This design was run with a modified .lib file in place of the original IHP SG13G2 PDK's. Gate delays, capacitances and power were changed (see the excerpt below), so these are not the results of the original IHP SG13G2. The PDK's .lef, .gds and wire RC files are unchanged.

### src/rtl/uart_rx_seq_pkg.sv
// rtl/uart_rx_seq_pkg.sv - shared types and constants for the UART receive sequencer
package uart_rx_seq_pkg;

  typedef enum logic [1:0] {
    ST_IDLE     = 2'd0,
    ST_ACK      = 2'd1,
    ST_WAIT_CLR = 2'd2
  } state_e;

  typedef struct packed {
    logic       perr;
    logic       ferr;
    logic [7:0] data;
  } rx_entry_t;

  localparam int ENTRY_W     = $bits(rx_entry_t);

  localparam int IRQ_THR_BIT = 0;
  localparam int IRQ_TMO_BIT = 1;
  localparam int IRQ_OVR_BIT = 2;

endpackage

### src/rtl/uart_rx_seq_fifo.sv
// rtl/uart_rx_seq_fifo.sv - synchronous FIFO holding received bytes and their error tags
module uart_rx_seq_fifo
  import uart_rx_seq_pkg::*;
#(
  parameter int DEPTH = 4,
  localparam int AW = $clog2(DEPTH),
  localparam int LW = AW + 1
) (
  input  logic               clk_i,
  input  logic               rst_i,
  input  logic               push_i,
  input  logic [ENTRY_W-1:0] din_i,
  input  logic               pop_i,
  output logic [ENTRY_W-1:0] head_o,
  output logic [LW-1:0]      level_o,
  output logic               full_o,
  output logic               empty_o
);

  logic [ENTRY_W-1:0] mem_q [DEPTH];
  logic [AW-1:0]      wr_ptr_q, wr_ptr_d;
  logic [AW-1:0]      rd_ptr_q, rd_ptr_d;
  logic [LW-1:0]      level_q, level_d;
  logic               pop_ok;
  logic               push_ok;

  assign empty_o = (level_q == '0);
  assign full_o  = (level_q == LW'(DEPTH));
  assign level_o = level_q;
  // An empty FIFO presents zeros rather than stale storage contents.
  assign head_o  = empty_o ? '0 : mem_q[rd_ptr_q];

  // Pop only when data exists; a push into a full FIFO is accepted only alongside a pop.
  always_comb begin
    pop_ok   = pop_i & ~empty_o;
    push_ok  = push_i & (~full_o | pop_ok);
    wr_ptr_d = push_ok ? wr_ptr_q + AW'(1) : wr_ptr_q;
    rd_ptr_d = pop_ok ? rd_ptr_q + AW'(1) : rd_ptr_q;
    level_d  = level_q;
    if (push_ok && !pop_ok) begin
      level_d = level_q + LW'(1);
    end else if (pop_ok && !push_ok) begin
      level_d = level_q - LW'(1);
    end
  end

  // Pointer and occupancy registers; pointers wrap naturally since DEPTH is a power of two.
  always_ff @(posedge clk_i or posedge rst_i) begin
    if (rst_i) begin
      wr_ptr_q <= '0;
      rd_ptr_q <= '0;
      level_q  <= '0;
    end else begin
      wr_ptr_q <= wr_ptr_d;
      rd_ptr_q <= rd_ptr_d;
      level_q  <= level_d;
    end
  end

  // Entry storage; contents are masked at the head while empty, so no reset is needed.
  always_ff @(posedge clk_i) begin
    if (push_ok) begin
      mem_q[wr_ptr_q] <= din_i;
    end
  end

endmodule

### src/rtl/uart_rx_sequencer.sv
// rtl/uart_rx_sequencer.sv - captures receiver bytes into a FIFO, re-arms the receiver, raises status and IRQ
module uart_rx_sequencer
  import uart_rx_seq_pkg::*;
#(
  parameter int DEPTH         = 4,
  parameter int THRESHOLD     = 2,
  parameter int TIMEOUT_TICKS = 640,
  localparam int LW = $clog2(DEPTH) + 1
) (
  input  logic          clk_i,
  input  logic          rst_i,
  input  logic          baud_tick_i,
  input  logic          rx_rdy_i,
  input  logic [7:0]    rx_data_i,
  input  logic          rx_parity_err_i,
  input  logic          rx_framing_err_i,
  input  logic          rx_overflow_i,
  output logic          rx_read_o,
  output logic          rx_clr_parity_o,
  output logic          rx_clr_framing_o,
  input  logic          host_rd_i,
  output logic [7:0]    host_data_o,
  output logic          host_perr_o,
  output logic          host_ferr_o,
  output logic          host_valid_o,
  output logic [LW-1:0] host_level_o,
  input  logic          host_clr_ovr_i,
  output logic          rx_ovr_o,
  output logic          fifo_ovr_o,
  output logic          timeout_o,
  input  logic [2:0]    irq_en_i,
  output logic          irq_o
);

  localparam logic [15:0] TMO_MAX = 16'(TIMEOUT_TICKS);

  state_e        state_q, state_d;
  logic          rx_read_q, rx_read_d;
  logic          clr_par_q, clr_par_d;
  logic          clr_frm_q, clr_frm_d;
  logic          rx_ovr_q, rx_ovr_d;
  logic          fifo_ovr_q, fifo_ovr_d;
  logic          timeout_q, timeout_d;
  logic [15:0]   tmo_cnt_q, tmo_cnt_d;
  logic          irq_q, irq_d;

  logic          push;
  logic          drop;
  logic          pop;
  logic          fifo_full;
  logic          fifo_empty;
  rx_entry_t     wr_entry;
  rx_entry_t     head_entry;
  logic [ENTRY_W-1:0] head_bits;
  logic [2:0]    irq_src;

  assign wr_entry   = '{perr: rx_parity_err_i, ferr: rx_framing_err_i, data: rx_data_i};
  assign head_entry = rx_entry_t'(head_bits);
  assign pop        = host_rd_i & ~fifo_empty;

  uart_rx_seq_fifo #(
    .DEPTH(DEPTH)
  ) u_fifo (
    .clk_i   (clk_i),
    .rst_i   (rst_i),
    .push_i  (push),
    .din_i   (wr_entry),
    .pop_i   (host_rd_i),
    .head_o  (head_bits),
    .level_o (host_level_o),
    .full_o  (fifo_full),
    .empty_o (fifo_empty)
  );

  // Capture FSM: take one byte in IDLE, strobe the receiver in ACK, wait for RX_RDY to drop.
  always_comb begin
    state_d   = state_q;
    push      = 1'b0;
    drop      = 1'b0;
    rx_read_d = 1'b0;
    clr_par_d = 1'b0;
    clr_frm_d = 1'b0;
    case (state_q)
      ST_IDLE: begin
        if (rx_rdy_i) begin
          rx_read_d = 1'b1;
          clr_par_d = rx_parity_err_i;
          clr_frm_d = rx_framing_err_i;
          state_d   = ST_ACK;
          if (fifo_full && !pop) begin
            drop = 1'b1;
          end else begin
            push = 1'b1;
          end
        end
      end
      ST_ACK: begin
        state_d = ST_WAIT_CLR;
      end
      ST_WAIT_CLR: begin
        if (!rx_rdy_i) begin
          state_d = ST_IDLE;
        end
      end
      default: begin
        state_d = ST_IDLE;
      end
    endcase
  end

  // Status flags, idle-line timeout counter and interrupt combination.
  always_comb begin
    rx_ovr_d   = rx_ovr_q;
    fifo_ovr_d = fifo_ovr_q;
    if (host_clr_ovr_i) begin
      rx_ovr_d   = 1'b0;
      fifo_ovr_d = 1'b0;
    end
    if (rx_overflow_i) begin
      rx_ovr_d = 1'b1;
    end
    if (drop) begin
      fifo_ovr_d = 1'b1;
    end

    tmo_cnt_d = tmo_cnt_q;
    if (push || pop || fifo_empty) begin
      tmo_cnt_d = '0;
    end else if (baud_tick_i && tmo_cnt_q != TMO_MAX) begin
      tmo_cnt_d = tmo_cnt_q + 16'd1;
    end

    timeout_d = timeout_q;
    if (pop || fifo_empty) begin
      timeout_d = 1'b0;
    end else if (tmo_cnt_q == TMO_MAX) begin
      timeout_d = 1'b1;
    end

    irq_src[IRQ_THR_BIT] = (host_level_o >= LW'(THRESHOLD));
    irq_src[IRQ_TMO_BIT] = timeout_q;
    irq_src[IRQ_OVR_BIT] = rx_ovr_q | fifo_ovr_q;
    irq_d = |(irq_src & irq_en_i);
  end

  // State, strobe and flag registers.
  always_ff @(posedge clk_i or posedge rst_i) begin
    if (rst_i) begin
      state_q    <= ST_IDLE;
      rx_read_q  <= 1'b0;
      clr_par_q  <= 1'b0;
      clr_frm_q  <= 1'b0;
      rx_ovr_q   <= 1'b0;
      fifo_ovr_q <= 1'b0;
      timeout_q  <= 1'b0;
      tmo_cnt_q  <= '0;
      irq_q      <= 1'b0;
    end else begin
      state_q    <= state_d;
      rx_read_q  <= rx_read_d;
      clr_par_q  <= clr_par_d;
      clr_frm_q  <= clr_frm_d;
      rx_ovr_q   <= rx_ovr_d;
      fifo_ovr_q <= fifo_ovr_d;
      timeout_q  <= timeout_d;
      tmo_cnt_q  <= tmo_cnt_d;
      irq_q      <= irq_d;
    end
  end

  assign rx_read_o        = rx_read_q;
  assign rx_clr_parity_o  = clr_par_q;
  assign rx_clr_framing_o = clr_frm_q;
  assign host_data_o      = head_entry.data;
  assign host_perr_o      = head_entry.perr;
  assign host_ferr_o      = head_entry.ferr;
  assign host_valid_o     = ~fifo_empty;
  assign rx_ovr_o         = rx_ovr_q;
  assign fifo_ovr_o       = fifo_ovr_q;
  assign timeout_o        = timeout_q;
  assign irq_o            = irq_q;

endmodule
### config.mk
export PLATFORM = ihp-sg13g2
export DESIGN_NAME = uart_rx_sequencer
export DESIGN_NICKNAME = d
export VERILOG_FILES = /design/src/rtl/uart_rx_seq_pkg.sv /design/src/rtl/uart_rx_seq_fifo.sv /design/src/rtl/uart_rx_sequencer.sv
export SDC_FILE = /design/constraint.sdc
export NUM_CORES = 1
export LEC_CHECK = 0
export ABC_CLOCK_PERIOD_IN_PS = 3200
export BUFFER_PORTS_ARGS = -buffer_cell sg13g2_buf_2
export CELL_PAD_IN_SITES_DETAIL_PLACEMENT = 2
export CELL_PAD_IN_SITES_GLOBAL_PLACEMENT = 2
export CORE_UTILIZATION = 43
export CTS_BUF_LIST = sg13g2_buf_4 sg13g2_buf_8
export CTS_CLUSTER_SIZE = 7
export DETAILED_ROUTE_END_ITERATION = 10
export GPL_ROUTABILITY_DRIVEN = 1
export LIB_FILES = /design/modified/sg13g2_stdcell_typ_1p20V_25C.lib
export MAX_ROUTING_LAYER = Metal4
export PLACE_DENSITY_LB_ADDON = 0.1
export SYNTH_ARGS = -nofsm -noshare
export SYNTH_HDL_FRONTEND = slang
export SYNTH_SLANG_ARGS = --single-unit
### constraint.sdc
create_clock -name clk_i -period 3.2 [get_ports clk_i]
set_input_delay 0.16 -clock clk_i [delete_from_list [all_inputs] [get_ports clk_i]]
set_output_delay 0.16 -clock clk_i [all_outputs]
set_load 0.01 [all_outputs]
### ihp-sg13g2_excerpts/config.mk
# From ihp-sg13g2/config.mk (excerpt)
# A value set with ?= is a default, which the design's own settings replace.
export DONT_USE_CELLS += \
sg13g2_lgcp_1 \
sg13g2_sighold \
sg13g2_slgcp_1 \
sg13g2_dfrbp_2
export IO_PLACER_V ?= Metal2
export IO_PLACER_H ?= Metal3
export CORE_MARGIN ?= 17.5
export PLACE_DENSITY ?= 0.65
export MIN_ROUTING_LAYER    ?= Metal2
export MAX_ROUTING_LAYER    ?= Metal5
### ihp-sg13g2_excerpts/tech.lef
# From ihp-sg13g2/lef/sg13g2_tech.lef (excerpt)
LAYER Metal2
  TYPE ROUTING ;
  DIRECTION VERTICAL ;
  PITCH 0.48 ;
  WIDTH 0.20 ;
END Metal2
LAYER Metal3
  TYPE ROUTING ;
  DIRECTION HORIZONTAL ;
  PITCH 0.42 ;
  WIDTH 0.20 ;
END Metal3
LAYER Metal4
  TYPE ROUTING ;
  DIRECTION VERTICAL ;
  PITCH 0.48 ;
  WIDTH 0.20 ;
END Metal4
LAYER Metal5
  TYPE ROUTING ;
  DIRECTION HORIZONTAL ;
  PITCH 0.42 ;
  WIDTH 0.20 ;
END Metal5
# From ihp-sg13g2/lef/sg13g2_stdcell.lef (excerpt)
SITE CoreSite
  CLASS CORE ;
  SIZE 0.48 BY 3.78 ;
END CoreSite
### ihp-sg13g2_excerpts/setRC.tcl
# From ihp-sg13g2/setRC.tcl (excerpt)
# Resistance in kohm and capacitance in pF, per um of wire. Final timing uses extracted values instead.
set_layer_rc -layer Metal2 -resistance 2.53519E-03 -capacitance 1.69121E-04
set_layer_rc -layer Metal3 -resistance 1.54329E-03 -capacitance 1.82832E-04
set_layer_rc -layer Metal4 -resistance 6.31424E-04 -capacitance 1.66454E-04
set_layer_rc -layer Metal5 -resistance 6.84051E-04 -capacitance 8.57431E-05
set_wire_rc -signal -resistance 2.07259E-03 -capacitance 1.73072E-04
set_wire_rc -clock -resistance 2.48603E-03 -capacitance 1.44812E-04
### ihp-sg13g2_excerpts/modified/cells.lib
/* Modified .lib (not the original IHP SG13G2 values) */
/* An excerpt, not the whole library; the values are the modified ones that the flow read. Cells:
   for some kinds of gate, the type with the most instances after synthesis of the first run. Some
   cells of the worst setup path after layout of the first run are included. Delay tables are given
   for some arcs of that path, cut to the rows and columns near its slews and loads. Where several
   tables fit an arc's edges, the slowest sets its delay; tables that set no delay on this path are
   left out. The other tables are samples, cut to their first index points. Everything else is left
   out. */
/* /design/modified/sg13g2_stdcell_typ_1p20V_25C.lib (modified) */
library (sg13g2_stdcell_typ_1p20V_25C) {
  delay_model : table_lookup;
  capacitive_load_unit (1,pf);
  leakage_power_unit : "1pW";
  time_unit : "1ns";
  voltage_unit : "1V";
  input_threshold_pct_fall : 50;
  input_threshold_pct_rise : 50;
  nom_voltage : 1.2;
  output_threshold_pct_fall : 50;
  output_threshold_pct_rise : 50;
  slew_lower_threshold_pct_fall : 20;
  slew_lower_threshold_pct_rise : 20;
  slew_upper_threshold_pct_fall : 80;
  slew_upper_threshold_pct_rise : 80;
  power_lut_template (POWER_7x7ds1) {
    variable_1 : input_transition_time;
    variable_2 : total_output_net_capacitance;
  }
  lu_table_template (TIMING_DELAY_7x7ds1) {
    variable_1 : input_net_transition;
    variable_2 : total_output_net_capacitance;
  }
  power_lut_template (passive_POWER_7x1ds1) {
    variable_1 : input_transition_time;
  }
  cell (sg13g2_a21oi_1) {
    area : 9.072;
    cell_leakage_power : 152.254;
    pin (Y) {
      direction : "output";
      function : "!((A1*A2)+B1)";
      max_capacitance : 0.3;
      timing () {
        related_pin : "A1";
        timing_sense : negative_unate;
        timing_type : combinational;
        cell_rise (TIMING_DELAY_7x7ds1) {
          index_1 ("0.0186, 0.0966");
          index_2 ("0.001, 0.0234");
          values ( \
            "0.0727108, 0.27699", \
            "0.112604, 0.327301" \
          );
        }
      }
    }
    pin (A1) {
      direction : "input";
      capacitance : 0.0030742;
      rise_capacitance : 0.00304564;
      fall_capacitance : 0.00310276;
    }
    pin (A2) {
      direction : "input";
      capacitance : 0.00311048;
      rise_capacitance : 0.00315774;
      fall_capacitance : 0.00306322;
    }
    pin (B1) {
      direction : "input";
      capacitance : 0.00293586;
      rise_capacitance : 0.00300778;
      fall_capacitance : 0.00286395;
    }
  }
  cell (sg13g2_and2_1) {
    area : 9.072;
    cell_leakage_power : 192.654;
    pin (X) {
      direction : "output";
      function : "(A*B)";
      max_capacitance : 0.3;
      timing () {
        related_pin : "A";
        timing_sense : positive_unate;
        timing_type : combinational;
        cell_rise (TIMING_DELAY_7x7ds1) {
          index_1 ("0.0186, 0.0966");
          index_2 ("0.001, 0.0234, 0.039");
          values ( \
            "0.116684, 0.237744, 0.314662", \
            "0.173337, 0.296111, 0.372895" \
          );
        }
      }
    }
    pin (A) {
      direction : "input";
      capacitance : 0.0033816;
      rise_capacitance : 0.00338401;
      fall_capacitance : 0.00337918;
    }
    pin (B) {
      direction : "input";
      capacitance : 0.00337304;
      rise_capacitance : 0.00344403;
      fall_capacitance : 0.00330204;
    }
  }
  cell (sg13g2_buf_1) {
    area : 7.2576;
    cell_leakage_power : 228.356;
    pin (X) {
      direction : "output";
      function : "A";
      max_capacitance : 0.3;
      timing () {
        related_pin : "A";
        timing_sense : positive_unate;
        timing_type : combinational;
        cell_rise (TIMING_DELAY_7x7ds1) {
          index_1 ("0.0966, 0.174");
          index_2 ("0.0648, 0.108");
          values ( \
            "0.309687, 0.450478", \
            "0.334946, 0.475549" \
          );
        }
      }
    }
    pin (A) {
      direction : "input";
      capacitance : 0.00264817;
      rise_capacitance : 0.00268249;
      fall_capacitance : 0.00261384;
    }
  }
  cell (sg13g2_dfrbpq_1) {
    area : 48.9888;
    cell_leakage_power : 908.718;
    pin (Q) {
      direction : "output";
      function : "IQ";
      max_capacitance : 0.3;
      timing () {
        related_pin : "CLK";
        timing_sense : non_unate;
        timing_type : rising_edge;
        cell_fall (TIMING_DELAY_7x7ds1) {
          index_1 ("0.0186, 0.0966");
          index_2 ("0.001, 0.0234, 0.039");
          values ( \
            "0.279256, 0.378504, 0.441153", \
            "0.347328, 0.446804, 0.509701" \
          );
        }
      }
    }
    pin (CLK) {
      direction : "input";
      capacitance : 0.00285277;
      rise_capacitance : 0.00305843;
      fall_capacitance : 0.00261283;
      internal_power () {
        rise_power (passive_POWER_7x1ds1) {
          index_1 ("0.0186, 0.0966");
          values ( \
            "0.00684902, 0.00660951" \
          );
        }
      }
    }
    pin (D) {
      direction : "input";
      capacitance : 0.00146221;
      rise_capacitance : 0.00145182;
      fall_capacitance : 0.00147261;
    }
    pin (RESET_B) {
      direction : "input";
      capacitance : 0.00523926;
      rise_capacitance : 0.00524949;
      fall_capacitance : 0.00523073;
    }
    ff (IQ,IQN) {
      clear : "RESET_B'";
      clocked_on : "CLK";
      next_state : "D";
    }
  }
  cell (sg13g2_inv_1) {
    area : 5.4432;
    cell_leakage_power : 93.2447;
    pin (Y) {
      direction : "output";
      function : "!(A)";
      max_capacitance : 0.3;
      timing () {
        related_pin : "A";
        timing_sense : negative_unate;
        timing_type : combinational;
        cell_rise (TIMING_DELAY_7x7ds1) {
          index_1 ("0.0186, 0.0966");
          index_2 ("0.001, 0.0234");
          values ( \
            "0.0345487, 0.142627", \
            "0.0669201, 0.213997" \
          );
        }
      }
    }
    pin (A) {
      direction : "input";
      capacitance : 0.00344094;
      rise_capacitance : 0.00350304;
      fall_capacitance : 0.00337885;
    }
  }
  cell (sg13g2_mux2_1) {
    area : 18.144;
    cell_leakage_power : 317.777;
    pin (X) {
      direction : "output";
      function : "(!S*A0)+(S*A1)";
      max_capacitance : 0.3;
      timing () {
        related_pin : "S";
        timing_sense : negative_unate;
        timing_type : combinational;
        when : "(A0 * !A1)";
        cell_fall (TIMING_DELAY_7x7ds1) {
          index_1 ("0.3294, 0.6408");
          index_2 ("0.001, 0.0234");
          values ( \
            "0.322246, 0.417259", \
            "0.38652, 0.481568" \
          );
        }
      }
      internal_power () {
        related_pin : "S";
        rise_power (POWER_7x7ds1) {
          index_1 ("0.0186, 0.0966, 0.174");
          index_2 ("0.001, 0.0234, 0.039");
          values ( \
            "0.00599067, 0.00624186, 0.00626001", \
            "0.00593038, 0.00616884, 0.00620739", \
            "0.00590979, 0.00610152, 0.00614218" \
          );
        }
      }
    }
    pin (A0) {
      direction : "input";
      capacitance : 0.00289177;
      rise_capacitance : 0.00293593;
      fall_capacitance : 0.0028476;
    }
    pin (A1) {
      direction : "input";
      capacitance : 0.00299999;
      rise_capacitance : 0.00304398;
      fall_capacitance : 0.00295601;
    }
    pin (S) {
      direction : "input";
      capacitance : 0.00525232;
      rise_capacitance : 0.00530045;
      fall_capacitance : 0.00520419;
    }
  }
  cell (sg13g2_nand2_1) {
    area : 7.2576;
    cell_leakage_power : 147.055;
    pin (Y) {
      direction : "output";
      function : "!(A*B)";
      max_capacitance : 0.3;
    }
    pin (A) {
      direction : "input";
      capacitance : 0.00372285;
      rise_capacitance : 0.00377666;
      fall_capacitance : 0.00366904;
    }
    pin (B) {
      direction : "input";
      capacitance : 0.00384177;
      rise_capacitance : 0.00399388;
      fall_capacitance : 0.00368966;
    }
  }
  cell (sg13g2_nand3b_1) {
    area : 12.7008;
    pin (Y) {
      direction : "output";
      function : "!(!A_N*B*C)";
      max_capacitance : 0.3;
      timing () {
        related_pin : "B";
        timing_sense : negative_unate;
        timing_type : combinational;
        cell_fall (TIMING_DELAY_7x7ds1) {
          index_1 ("0.174, 0.3294, 0.6408");
          index_2 ("0.001, 0.0234");
          values ( \
            "0.160746, 0.421546", \
            "0.198911, 0.509581", \
            "0.252124, 0.65203" \
          );
        }
      }
    }
    pin (A_N) {
      direction : "input";
      capacitance : 0.0028671;
      rise_capacitance : 0.00290575;
      fall_capacitance : 0.00282844;
    }
    pin (B) {
      direction : "input";
      capacitance : 0.00383529;
      rise_capacitance : 0.00397164;
      fall_capacitance : 0.00369892;
    }
    pin (C) {
      direction : "input";
      capacitance : 0.00385689;
      rise_capacitance : 0.00401338;
      fall_capacitance : 0.0037004;
    }
  }
  cell (sg13g2_nor2_1) {
    area : 7.2576;
    cell_leakage_power : 173.31;
    pin (Y) {
      direction : "output";
      function : "!(A+B)";
      max_capacitance : 0.3;
      timing () {
        related_pin : "A";
        timing_sense : negative_unate;
        timing_type : combinational;
        cell_rise (TIMING_DELAY_7x7ds1) {
          index_1 ("0.0966, 0.174");
          index_2 ("0.001, 0.0234");
          values ( \
            "0.129909, 0.403999", \
            "0.155367, 0.457768" \
          );
        }
      }
    }
    pin (A) {
      direction : "input";
      capacitance : 0.00413532;
      rise_capacitance : 0.00409656;
      fall_capacitance : 0.00417408;
    }
    pin (B) {
      direction : "input";
      capacitance : 0.00396992;
      rise_capacitance : 0.00407017;
      fall_capacitance : 0.00386966;
    }
  }
  cell (sg13g2_o21ai_1) {
    area : 9.072;
    cell_leakage_power : 244.415;
    pin (Y) {
      direction : "output";
      function : "!((A1+A2)*B1)";
      max_capacitance : 0.3;
      timing () {
        related_pin : "A1";
        timing_sense : negative_unate;
        timing_type : combinational;
        cell_rise (TIMING_DELAY_7x7ds1) {
          index_1 ("0.0186, 0.0966, 0.174");
          index_2 ("0.001, 0.0234");
          values ( \
            "0.090236, 0.301896", \
            "0.12872, 0.345643", \
            "0.153743, 0.383083" \
          );
        }
      }
    }
    pin (A1) {
      direction : "input";
      capacitance : 0.00404586;
      rise_capacitance : 0.00415702;
      fall_capacitance : 0.0039347;
    }
    pin (A2) {
      direction : "input";
      capacitance : 0.00400872;
      rise_capacitance : 0.00423305;
      fall_capacitance : 0.00378439;
    }
    pin (B1) {
      direction : "input";
      capacitance : 0.00385156;
      rise_capacitance : 0.00395954;
      fall_capacitance : 0.00374357;
    }
  }
  cell (sg13g2_or3_1) {
    area : 12.7008;
    cell_leakage_power : 173.131;
    pin (X) {
      direction : "output";
      function : "(A+B+C)";
      max_capacitance : 0.3;
      timing () {
        related_pin : "C";
        timing_sense : positive_unate;
        timing_type : combinational;
        cell_rise (TIMING_DELAY_7x7ds1) {
          index_1 ("0.174, 0.3294, 0.6408");
          index_2 ("0.001, 0.0234, 0.039");
          values ( \
            "0.201985, 0.321344, 0.397775", \
            "0.258092, 0.383581, 0.458934", \
            "0.33576, 0.475414, 0.550732" \
          );
        }
      }
    }
    pin (A) {
      direction : "input";
      capacitance : 0.00241263;
      rise_capacitance : 0.00242247;
      fall_capacitance : 0.0024028;
    }
    pin (B) {
      direction : "input";
      capacitance : 0.0023507;
      rise_capacitance : 0.00238487;
      fall_capacitance : 0.00231652;
    }
    pin (C) {
      direction : "input";
      capacitance : 0.00223486;
      rise_capacitance : 0.00232443;
      fall_capacitance : 0.00214531;
    }
  }
  cell (sg13g2_tiehi) {
    area : 7.2576;
    cell_leakage_power : 110.906;
    pin (L_HI) {
      direction : "output";
      function : "1";
    }
  }
  cell (sg13g2_xor2_1) {
    area : 14.5152;
    cell_leakage_power : 367.786;
    pin (X) {
      direction : "output";
      function : "(A^B)";
      max_capacitance : 0.3;
      timing () {
        related_pin : "A";
        timing_sense : non_unate;
        timing_type : combinational;
        cell_rise (TIMING_DELAY_7x7ds1) {
          index_1 ("0.0186, 0.0966");
          index_2 ("0.001, 0.0234");
          values ( \
            "0.0687097, 0.22308", \
            "0.102187, 0.261807" \
          );
        }
      }
      internal_power () {
        related_pin : "B";
        rise_power (POWER_7x7ds1) {
          index_1 ("0.0186, 0.0966, 0.174");
          index_2 ("0.001, 0.0234, 0.039");
          values ( \
            "0.00578881, 0.00544772, 0.00527137", \
            "0.00522111, 0.00517589, 0.00506195", \
            "0.00509431, 0.00511157, 0.00502795" \
          );
        }
      }
    }
    pin (A) {
      direction : "input";
      capacitance : 0.00672197;
      rise_capacitance : 0.00680197;
      fall_capacitance : 0.00664195;
    }
    pin (B) {
      direction : "input";
      capacitance : 0.00600866;
      rise_capacitance : 0.00610362;
      fall_capacitance : 0.00591371;
    }
  }
}
(results with the modified .lib)
* Cells and area after synthesis of the first run, for the excerpt's cell types *
instances and area
  cell              number  total area (µm²)
  dfrbpq_1          72      3527.2
  mux2_1            40      725.8
  nor2_1            21      152.4
  nand2_1           16      116.1
  xor2_1            12      174.2
  buf_1             8       58.1
  inv_1             8       43.5
  o21ai_1           7       63.5
  and2_1            5       45.4
  a21oi_1           3       27.2
  nand3b_1          2       25.4
  or3_1             1       12.7
  tiehi             1       7.3
  other types (22)  66      1037.8
  total             262     6016.5

* Cell delays on the worst setup path of the routed design of the first run *
Loads are pin plus wire capacitance. Wire resistance can move a delay away from a plain table lookup.

start of the path
  path type = register -> register
  clock arrival at the launching flip-flop = 0.4304 ns

arc by arc
  cell      timing arc  edge in and out  input wire delay (ns)  input slew (ns)  fanout  load (pF)  cell delay (ns)  output arrival (ns)
  dfrbpq_1  CLK->Q      rise->fall       0.0000                 0.0436           3       0.0166     0.3704           0.8008
  nor2_1    A->Y        fall->rise       0.0002                 0.1067           2       0.0154     0.3122           1.1132
  nand3b_1  B->Y        rise->fall       0.0003                 0.2919           4       0.0190     0.4288           1.5422
  nand2_1   A->Y        fall->rise       0.0002                 0.3444           3       0.0184     0.3046           1.8471
  or3_1     C->X        rise->rise       0.0001                 0.2562           3       0.0154     0.3106           2.1578
  buf_1     A->X        rise->rise       0.0001                 0.1319           8       0.0702     0.3379           2.4958
  mux2_1    S->X        rise->fall       0.0014                 0.3383           1       0.0056     0.3436           2.8409

at the end point
  arrival time = 2.8409 ns
  data required time = 3.4110 ns
  slack = 0.5701 ns

(results with the modified .lib)
==> run metrics, run 1 <==
max frequency=between 300 and 400 MHz; Worst-Margin Slew=between 0.6 and 0.7 ns; Seq cells post-synth=72; CTS H-tree depth=4; Critical Path Sink Type=flip-flop; 1st-iter DRT viols=roughly 100; initial antenna violation count=0; dpl hpwl=about 8 mm; TNS Setup=0 ns; fin crit period=2.63 ns; Post-CTS Setup Repair Bufs=0; power per cell area=about 350 nW/um2; starting density of the core=0.451; WP data arrival=approximately 2.8 ns; Fill cells=about 800; deepest clock path buffer count=2; gr ovfl total=0; VDD IR max=0.00561 V; ant diodes=0; die area=roughly 23,000 um2; commonest non-fill, non-tap cell in the layout=dfrbpq_1; vias in the first global route=approximately 2,500; largest net degree at the start of global routing=17; r2r startpoint=u_fifo.level_o[0]$_DFFE_PP0P_; Gate Count Post-Synth=~260; Leak Pwr=just under 800 nW; period utilisation layout=0.822; WL/cell=around 29 um; max-fanout violation count=1; Total Routing Usage GR=0.0950; worst hold path class=input pin to flip-flop; outcome=finished, violations left; TritonCTS clock tree=done; CTS Buf Count=17; pins over their slew limit=0; largest stage delay on the critical path=~0.43 ns; Yosys cell types=35; DRC=0; Yosys warnings=1; clock slew at reported path FFs=0.04 ns; CP max-delay cell=nand3b_1; Non-Filler Instances=380; core area=around 13,000 um2; Clk Latency, worst-skew pair=~0.43 ns; Syn Area/Cell=roughly 23 um2; DRT Pass-1 Iters=4; area of placed instances=slightly below 7000 um2; RSZ-0062 raised after global routing=false; share of cells above drive strength 1=0.176; Hold Violations, Final=0; Die X=~150 um; Die Y=around 150 um; placed cell count=between 300 and 400; Final Hold Slack=roughly 0.025 ns; crit path buf inv count=1; max cap viols=0; most frequent cells in the layout=72 x dfrbpq_1, 41 x buf_2, 40 x mux2_1, 40 x tiehi, 21 x nor2_1; post-route cell area=between 7000 and 8000 um2; crit-path cells=nor2_1, nand3b_1, nand2_1, or3_1, buf_1, mux2_1; vias=~2,200; Final nets=394; failing checks=fanout limit; Sw Ratio=0.310; IO Pins=a little over 40; Power Internal=~1.7 mW; Worst Setup SP=u_fifo.level_o[0]$_DFFE_PP0P_; clock root cell=buf_4; Sink Count=approximately 70; largest delay contributor family on the critical path=simple AND/OR/NAND/NOR gates; skew final=about 0.0049 ns; global-route wire length before repair=17.7 mm; dominant synthesized flop cell=dfrbpq_1; hold path start=rx_framing_err_i; Psw=773 uW; Logic pwr share=0.284; Worst setup SP type=flip-flop; Clk pwr share=0.245; Vias/cell=5.81; max_slew headroom=0.721; sequential share of power=0.471; row cnt=30; DRT Wirelength=roughly 11 mm; Routability Congestion=slightly below 0.6; WP data required=3.41 ns; crit path max fanout=8; critical path type=flip-flop to flip-flop; TAP cells=0; Syn-to-layout area delta=19.7%; register area share after synthesis=0.586; final setup violating endpoints=0; number of port buffers=40; Mapped Area=6020 um2; post-route ant nets=0
what timing repair did:
item                                   CTS  global route
resized for setup                        0             0
hold buffers                             1             1
endpoints found under the hold margin    1             1
registers in the layout, indices dropped and copies added, names as in the netlist:
signal and flops:
u_fifo.rd_ptr_q 2, state_q 2, u_fifo.mem_q 40, rx_clr_parity_o 1, u_fifo.wr_ptr_q 2, irq_o 1
rx_clr_framing_o 1, rx_ovr_o 1, u_fifo.level_o 3, rx_read_o 1, timeout_o 1, fifo_ovr_o 1
tmo_cnt_q 16
per-stage QoR:
step	util	power (mW)	setup WS [ns]
floorplan	-	1.62	0.813
global placement	0.505	1.87	0.751
finish	0.540	2.49	0.570
detailed placement	0.505	1.91	0.648
global route	0.540	2.66	0.275
CTS	0.539	2.53	0.517
final cells by class:
cell class | count | area, um2 | area share
clock inverters | 8 | 43.5 | 0.00605
flip-flops and latches | 72 | 3530 | 0.490
repair buffers | 63 | 550 | 0.0763
clock buffers | 17 | 392 | 0.0544
multi-input cells | 171 | 2350 | 0.326
tie cells | 40 | 290 | 0.0403
inverters | 9 | 54.4 | 0.00756
per-layer routing:
layer / wire [um] / track usage / part of all wire
Metal5: 0 / - / 0
Metal2: 6460 / 0.185 / 0.59
Metal3: 4470 / 0.0987 / 0.41
Metal4: 46 / 0 / 0.0042
power groups by stage:
stage | sequential, mW | clock, mW | combinational (mW)
3_5_place_dp | 1.19 | 0 | 0.720
3_3_place_gp | 1.17 | 0 | 0.693
2_1_floorplan | 1.13 | 0 | 0.488
6_report | 1.18 | 0.610 | 0.709
4_1_cts | 1.18 | 0.622 | 0.728
5_1_grt | 1.20 | 0.663 | 0.796
synthesized netlist by cell type (2+ instances only):
library cell	number	share of area
dfrbpq_1	72	0.59
nand3b_1	2	0.0042
a21oi_1	3	0.0045
o21ai_1	7	0.011
nand2_1	16	0.019
mux4_1	10	0.063
nor3_1	2	0.0030
nor2_1	21	0.025
mux2_1	40	0.12
nor2_2	2	0.0036
nor2b_1	11	0.017
buf_1	8	0.0097
nor4_1	3	0.0054
nand4_1	5	0.0090
nand3_1	9	0.014
xor2_1	12	0.029
and2_1	5	0.0075
mux2_2	2	0.0066
xnor2_1	9	0.022
inv_1	8	0.0072
final timing paths:
check | to | slack, ns | cells past startpoint
min reg2reg | u_fifo.mem_q[2][9]$_DFFE_PP_ | 0.57 | 1
max reg2reg | u_fifo.mem_q[0][3]$_DFFE_PP_ | 0.57 | 6
max in group asynchronous | fifo_ovr_o$_DFFE_PP0P_ | 2.28 | 4
min | rx_clr_framing_o$_DFF_PP0_ | 0.03 | 2
min in group asynchronous | tmo_cnt_q[2]$_DFFE_PP0P_ | 0.30 | 2
max | u_fifo.mem_q[0][3]$_DFFE_PP_ | 0.57 | 6
cells by family (layout without fill, tap and decap cells):
logic type / after synthesis / after routing / synth area share
and+or+nand+nor: 85 / 85 / 0.127
buffers and inverters: 18 / 97 / 0.0226
AOI/OAI and AO/OA: 13 / 13 / 0.0214
other: 1 / 40 / 0.00121
xor gates and xnor gates: 21 / 21 / 0.0507
DFF: 72 / 72 / 0.586
muxes: 52 / 52 / 0.191
No activity file was read; power rests on OpenSTA's default activity.
==> run 2, diff against run 1 <==
--- a/config.mk
+++ b/config.mk
@@ -5,11 +5,11 @@
 export SDC_FILE = /design/constraint.sdc
 export NUM_CORES = 1
 export LEC_CHECK = 0
-export ABC_CLOCK_PERIOD_IN_PS = 3200
+export ABC_CLOCK_PERIOD_IN_PS = 2100
 export BUFFER_PORTS_ARGS = -buffer_cell sg13g2_buf_2
 export CELL_PAD_IN_SITES_DETAIL_PLACEMENT = 2
 export CELL_PAD_IN_SITES_GLOBAL_PLACEMENT = 2
-export CORE_UTILIZATION = 43
+export CORE_UTILIZATION = 39
 export CTS_BUF_LIST = sg13g2_buf_4 sg13g2_buf_8
 export CTS_CLUSTER_SIZE = 7
 export DETAILED_ROUTE_END_ITERATION = 10
==> constraint.sdc (replaced) <==
create_clock -name clk_i -period 2.1 [get_ports clk_i]
set_input_delay 0.105 -clock clk_i [delete_from_list [all_inputs] [get_ports clk_i]]
set_output_delay 0.105 -clock clk_i [all_outputs]
set_load 0.01 [all_outputs]
(results with the modified .lib)
==> run metrics, run 2 (synthesized netlist as in run 1, its figures left out) <==
Worst setup SP type=flip-flop; pins over their slew limit=0 (unchanged); crit path max fanout=5 (-3); number of port buffers=40 (unchanged); worst hold path class=input pin to flip-flop; final setup violating endpoints=0 (unchanged); row cnt=32 (+6.7%); Total Routing Usage GR=0.0872 (-0.00782); max cap viols=0 (unchanged); Die Y=159 um (+3.9%); max FFs per register=40 (unchanged); max-fanout violation count=1 (unchanged); r2r setup slk=0.14 ns (-0.43 ns); share of cells above drive strength 1=0.235 (+0.0590); TAP cells=0 (unchanged); Sink Count=72 (unchanged); die area=25,300 um2 (+7.9%); most frequent cells in the layout=66 x dfrbpq_1, 56 x buf_2, 40 x mux2_1, 40 x tiehi, 29 x buf_1; commonest non-fill, non-tap cell in the layout=dfrbpq_1; placed cell count=372 (+5.4%); skew final=0.00688 ns (+0.00200 ns); core area=15,000 um2 (+12%); CTS H-tree depth=4 (unchanged); Critical Path Sink Type=flip-flop; Reg area=3540 um2 (+0.31%); end-of-flow core utilization=0.516 (-0.0238); Pwr Total=3.88 mW (+55%); Top reg by flops=u_fifo.mem_q; CP max-delay cell=dfrbpq_1; area of placed instances=6900 um2 (+2.4%); outcome=finished, violations left; dpl hpwl=8.05 mm (+0.25%); Worst Setup SP=tmo_cnt_q[7]$_DFFE_PP0P_; period utilisation layout=0.935 (+0.113); r2r startpoint=tmo_cnt_q[7]$_DFFE_PP0P_; WP data arrival=2.16 ns (-0.68 ns); R2R cell count=5 (-1); initial antenna violation count=0 (unchanged); stages on the worst setup path=5 (-1); 1st-iter DRT viols=57 (-42%); Multi-input gate area=2390 um2 (+1.7%); largest net degree at the start of global routing=17 (unchanged); Routability Congestion=0.583 (+0.48%); Hold Violations, Final=0 (unchanged); DRC=0 (unchanged); WL/cell=26.3 um (-9.0%); Clk Latency, worst-skew pair=0.43 ns (about the same); Final nets=432 (+9.6%); Fill cells=911 (+17%); max_slew headroom=0.863 (+0.142); DRT Pass-1 Iters=4 (unchanged); gr ovfl total=0 (unchanged); DRT Wirelength=11.2 mm (+1.8%); vias=2,295 (+3.9%); global-route wire length before repair=18.2 mm (+2.6%); clock root cell=buf_4; post-route cell area=7730 um2 (+7.4%); critical path type=flip-flop to flip-flop; crit-path cells=and4_1, and3_2, nand4_1, xor2_1, nor2_2; CP Capture Point=tmo_cnt_q[15]$_DFFE_PP0P_; largest stage delay on the critical path=0.42 ns (about the same); Vias/cell=5.40 (-7.1%); vias in the first global route=2,722 (+9.1%); CTS Buf Count=17 (unchanged); r2r endpoint=tmo_cnt_q[15]$_DFFE_PP0P_; clock slew at reported path FFs=0.05 ns (about the same); post-route ant nets=0 (unchanged); Non-Filler Instances=425 (+12%); VDD IR max=0.00630 V (+12%); ant diodes=0 (unchanged); deepest clock path buffer count=2 (unchanged); crit path buf inv count=0 (-1); power per cell area=501 nW/um2 (+45%); failing checks=fanout limit; Worst-Margin Slew=0.344 ns (-0.355 ns); Leak Pwr=927 nW (+18%); Die X=159 um (+3.9%); starting density of the core=0.402 (-0.0495); largest delay contributor family on the critical path=simple AND/OR/NAND/NOR gates; fin crit period=1.96 ns (-0.666 ns); IO Pins=41 (unchanged); RSZ-0062 raised after global routing=true; max frequency=509 MHz (+34%); WP data required=2.29 ns (-1.12 ns); TritonCTS clock tree=done; Syn-to-layout area delta=28.6%
[run 2: cell types whose count changed in the layout (fill, tap and decap cells not counted), moves of 2 or more]
cell           change
buf_1              +9
buf_2             +15
nor2_1             -3
nand2_2            +3
dfrbpq_2           +6
nand2_1            -3
dlygate4sd3_1     +11
nor2_2             +3
buf_8              +2
inv_1              +7
dfrbpq_1           -6
[run 2: cell type report]
cell class	instances	area share
Tie cell	40	0.0375
Inverter	9	0.00704
Timing Repair Buffer	101	0.128
Clock buffer	17	0.0507
Multi-Input combinational cell	171	0.308
Clock inverter	15	0.0106
Sequential cell	72	0.457
[run 2: worst min path at each step]
stage | startpoint | slack, ns | depth (start not counted) | endpoint
6_report | host_rd_i | 0.05 | 3 | u_fifo.rd_ptr_q[0]$_DFFE_PP0P_
5_1_grt | host_rd_i | 0.05 | 3 | u_fifo.rd_ptr_q[0]$_DFFE_PP0P_
4_1_cts | host_clr_ovr_i | 0.04 | 4 | fifo_ovr_o$_DFFE_PP0P_
3_5_place_dp | rx_overflow_i | 0.37 | 2 | rx_ovr_o$_DFFE_PP0P_
3_3_place_gp | rx_overflow_i | 0.36 | 2 | rx_ovr_o$_DFFE_PP0P_
2_1_floorplan | rx_framing_err_i | 0.27 | 1 | rx_clr_framing_o$_DFF_PP0_
[run 2: where the power goes]
part	switching [mW]	internal [mW]	total (mW)
Clock	0.430	0.529	0.960
Sequential	0.192	1.56	1.75
Combinational	0.574	0.594	1.17
Total	1.19	2.68	3.88
[run 2: worst register-to-register path: cells and delay by family, from the launching register on]
kind	cells	stage delay (ns)
and+or+nand+nor	4	1.11
DFF	1	0.42
xor gates and xnor gates	1	0.20
[run 2: repair_timing]
item | in CTS | in global routing
resized for setup | 6 | 19
endpoints found under the setup margin | 27 | 54
hold buffers | 13 | 0
pin swaps | 1 | 6
setup buffers | 1 | 7
hold endpoints to repair | 34 | 0
[run 2: through the flow]
step | setup WS, ns | TNS (ns) | hold WS, ns
after floorplan | -0.231 | -3.09 | 0.266
after global placement | 0.0833 | 0 | 0.359
after detailed placement | 0.000925 | 0 | 0.368
after CTS | -0.00521 | -0.00521 | 0.0367
after global routing | -0.0176 | -0.0240 | 0.0534
final | 0.136 | 0 | 0.0482
[run 2: layer usage]
metal / routed length (um) / vias to the layer above / track usage
Metal1: - / 1259 / -
Metal2: 6510 / 1034 / 0.163
Metal3: 4660 / 2 / 0.0961
Metal4: 2 / 0 / 0
Metal5: 0 / - / -
==> run 3, diff against run 2 <==
--- a/config.mk
+++ b/config.mk
@@ -9,8 +9,8 @@
 export BUFFER_PORTS_ARGS = -buffer_cell sg13g2_buf_2
 export CELL_PAD_IN_SITES_DETAIL_PLACEMENT = 2
 export CELL_PAD_IN_SITES_GLOBAL_PLACEMENT = 2
-export CORE_UTILIZATION = 39
-export CTS_BUF_LIST = sg13g2_buf_4 sg13g2_buf_8
+export CORE_UTILIZATION = 38
+export CTS_BUF_LIST = sg13g2_buf_4 sg13g2_buf_8 sg13g2_buf_16
 export CTS_CLUSTER_SIZE = 7
 export DETAILED_ROUTE_END_ITERATION = 10
 export GPL_ROUTABILITY_DRIVEN = 1
(results with the modified .lib)
==> run metrics, run 3 (synthesized netlist as in run 1, its figures left out) <==
Final nets=447 (+3.5%); Metal3 WL=4.68 mm (+0.45%); Worst setup SP type=flip-flop; vias=2,331 (+1.6%); most frequent cells in the layout=65 x dfrbpq_1, 47 x buf_2, 47 x buf_1, 40 x mux2_1, 40 x tiehi; Metal4 Wirelength=53 um (+2600%); ant diodes=0 (unchanged); skew final=0.00557 ns (-0.00132 ns); RSZ-0062 raised after global routing=true; Routability Congestion=0.570 (-2.1%); commonest non-fill, non-tap cell in the layout=dfrbpq_1; power per cell area=560 nW/um2 (+12%); max_slew headroom=0.824 (-0.0390); DRT Pass-1 Iters=4 (unchanged); clock root cell=buf_4; initial antenna violation count=0 (unchanged); IO Pins=41 (unchanged); worst hold path class=input pin to flip-flop; crit path max fanout=8 (+3); deepest clock path buffer count=2 (unchanged); end-of-flow core utilization=0.542 (+0.0260); TritonCTS clock tree=done; Clk Latency, worst-skew pair=0.59 ns (+0.16 ns); outcome=finished, violations left; pins over their slew limit=0 (unchanged); TAP cells=0 (unchanged); global-route wire length before repair=18.2 mm (-0.12%); VDD IR max=0.00711 V (+13%); r2r setup slk=0.06 ns (-0.08 ns); Worst-Margin Slew=0.442 ns (+0.0977 ns); Hold Violations, Final=0 (unchanged); crit path buf inv count=3 (+3); starting density of the core=0.397 (-0.00462); CTS Buf Count=17 (unchanged); Critical Path Sink Type=flip-flop; TNS Setup=0 ns (unchanged); Non-Filler Instances=440 (+3.5%); Die Y=161 um (+1.0%); dpl hpwl=8.17 mm (+1.6%); period utilisation layout=0.973 (+0.0377); max FFs per register=40 (unchanged); critical path type=flip-flop to flip-flop; WP data required=2.47 ns (+0.18 ns); Routed Metal2 length=6.80 mm (+4.5%); post-route cell area=8220 um2 (+6.3%); Die X=161 um (+1.0%); largest stage delay on the critical path=0.36 ns (-0.06 ns); DRC=0 (unchanged); Total Routing Usage GR=0.0873 (+0.000101); core area=15,200 um2 (+1.2%); Top reg by flops=u_fifo.mem_q; number of port buffers=40 (unchanged); WP data arrival=2.42 ns (+0.26 ns); area of placed instances=6890 um2 (about the same); DRT Wirelength=11.5 mm (+3.2%); fin crit period=2.04 ns (+0.0793 ns); gr ovfl total=0 (unchanged); crit-path cells=nor2b_2, nand2b_2, inv_4, nand3_1, buf_1, nor2_2, buf_4, mux2_1; 1st-iter DRT viols=87 (+53%); placed cell count=371 (-0.27%); max frequency=489 MHz (-3.9%); Syn-to-layout area delta=36.6%; Sink Count=72 (unchanged); share of cells above drive strength 1=0.214 (-0.0217); Final Hold Slack=0.0393 ns (-0.00897 ns); WL/cell=26.2 um (-0.28%); CTS H-tree depth=4 (unchanged); max cap viols=0 (unchanged); vias in the first global route=2,654 (-2.5%); largest net degree at the start of global routing=17 (unchanged); largest delay contributor family on the critical path=simple AND/OR/NAND/NOR gates; failing checks=fanout limit; final setup violating endpoints=0 (unchanged); row cnt=32 (unchanged); die area=25,900 um2 (+2.1%); post-route ant nets=0 (unchanged); clock slew at reported path FFs=0.05 ns (about the same); CP max-delay cell=dfrbpq_1; max-fanout violation count=1 (unchanged); Leak Pwr=918 nW (-1.0%); Vias/cell=5.30 (-1.9%)
==> run 3: cell count changes in the layout (fill, tap and decap cells not counted), moves of 3 or more <==
cell / before / now
buf_1: 29 / 47
buf_8: 18 / 1
buf_16: 0 / 16
buf_2: 56 / 47
dlygate4sd3_1: 13 / 17
buf_4: 2 / 5
==> run 3: layout make-up <==
class	instances	area, um2
fillers	893	6930
flip-flops and latches	72	3540
multi-input cells	171	2390
repair buffers	116	1130
clock buffers	17	740
tie cells	40	290
clock inverters	15	81.6
inverters	9	54.4
==> run 3: metrics by stage <==
| step | setup slack, ns | total power, mW |
|---|---|---|
| detailed placement | -0.0261 | 2.90 |
| global route | -0.0514 | 4.89 |
| floorplan | -0.231 | 2.47 |
| CTS | 0.0321 | 4.61 |
| global placement | 0.0733 | 2.87 |
| finish | 0.0567 | 4.60 |
==> run 3: layer usage <==
layer,GRT usage,vias up,share of wire
Metal1,-,1288,-
Metal2,0.167,1033,0.59
Metal3,0.0929,10,0.41
Metal4,0,0,0.0046
Metal5,-,-,0
==> run 3: final timing paths <==
path,start,cells after the start,endpoint
worst max-delay path,state_q[0]$_DFFE_PP0P_,8,u_fifo.mem_q[1][6]$_DFFE_PP_
worst max register to register,state_q[0]$_DFFE_PP0P_,8,u_fifo.mem_q[1][6]$_DFFE_PP_
worst min register to register,u_fifo.mem_q[1][2]$_DFFE_PP_,1,u_fifo.mem_q[1][2]$_DFFE_PP_
worst min-delay path,rx_rdy_i,3,state_q[1]$_DFFE_PP0P_
min in group asynchronous,rst_i,2,fifo_ovr_o$_DFFE_PP0P_
max in group asynchronous,rst_i,3,tmo_cnt_q[4]$_DFFE_PP0P_
==> run 3: report_power, final <==
part | total [mW] | internal (mW) | switching (mW)
registers | 1.75 | 1.56 | 0.196
logic | 1.24 | 0.640 | 0.601
clock network | 1.60 | 1.08 | 0.528
total | 4.60 | 3.28 | 1.33
==> run 3: worst register-to-register path, stage by stage (launching register included) <==
cell and delay, ns:
dfrbpq_1 0.36, nor2b_2 0.18, nand2b_2 0.19, inv_4 0.11, nand3_1 0.18, buf_1 0.15
nor2_2 0.15, buf_4 0.23, mux2_1 0.27
==> run 3: what timing repair did <==
action	4_1_cts	5_1_grt
pin swaps	1	6
setup buffers	8	12
resized for setup	9	10
hold endpoints to repair	49	0
setup endpoints to repair	41	56
hold buffers	17	0
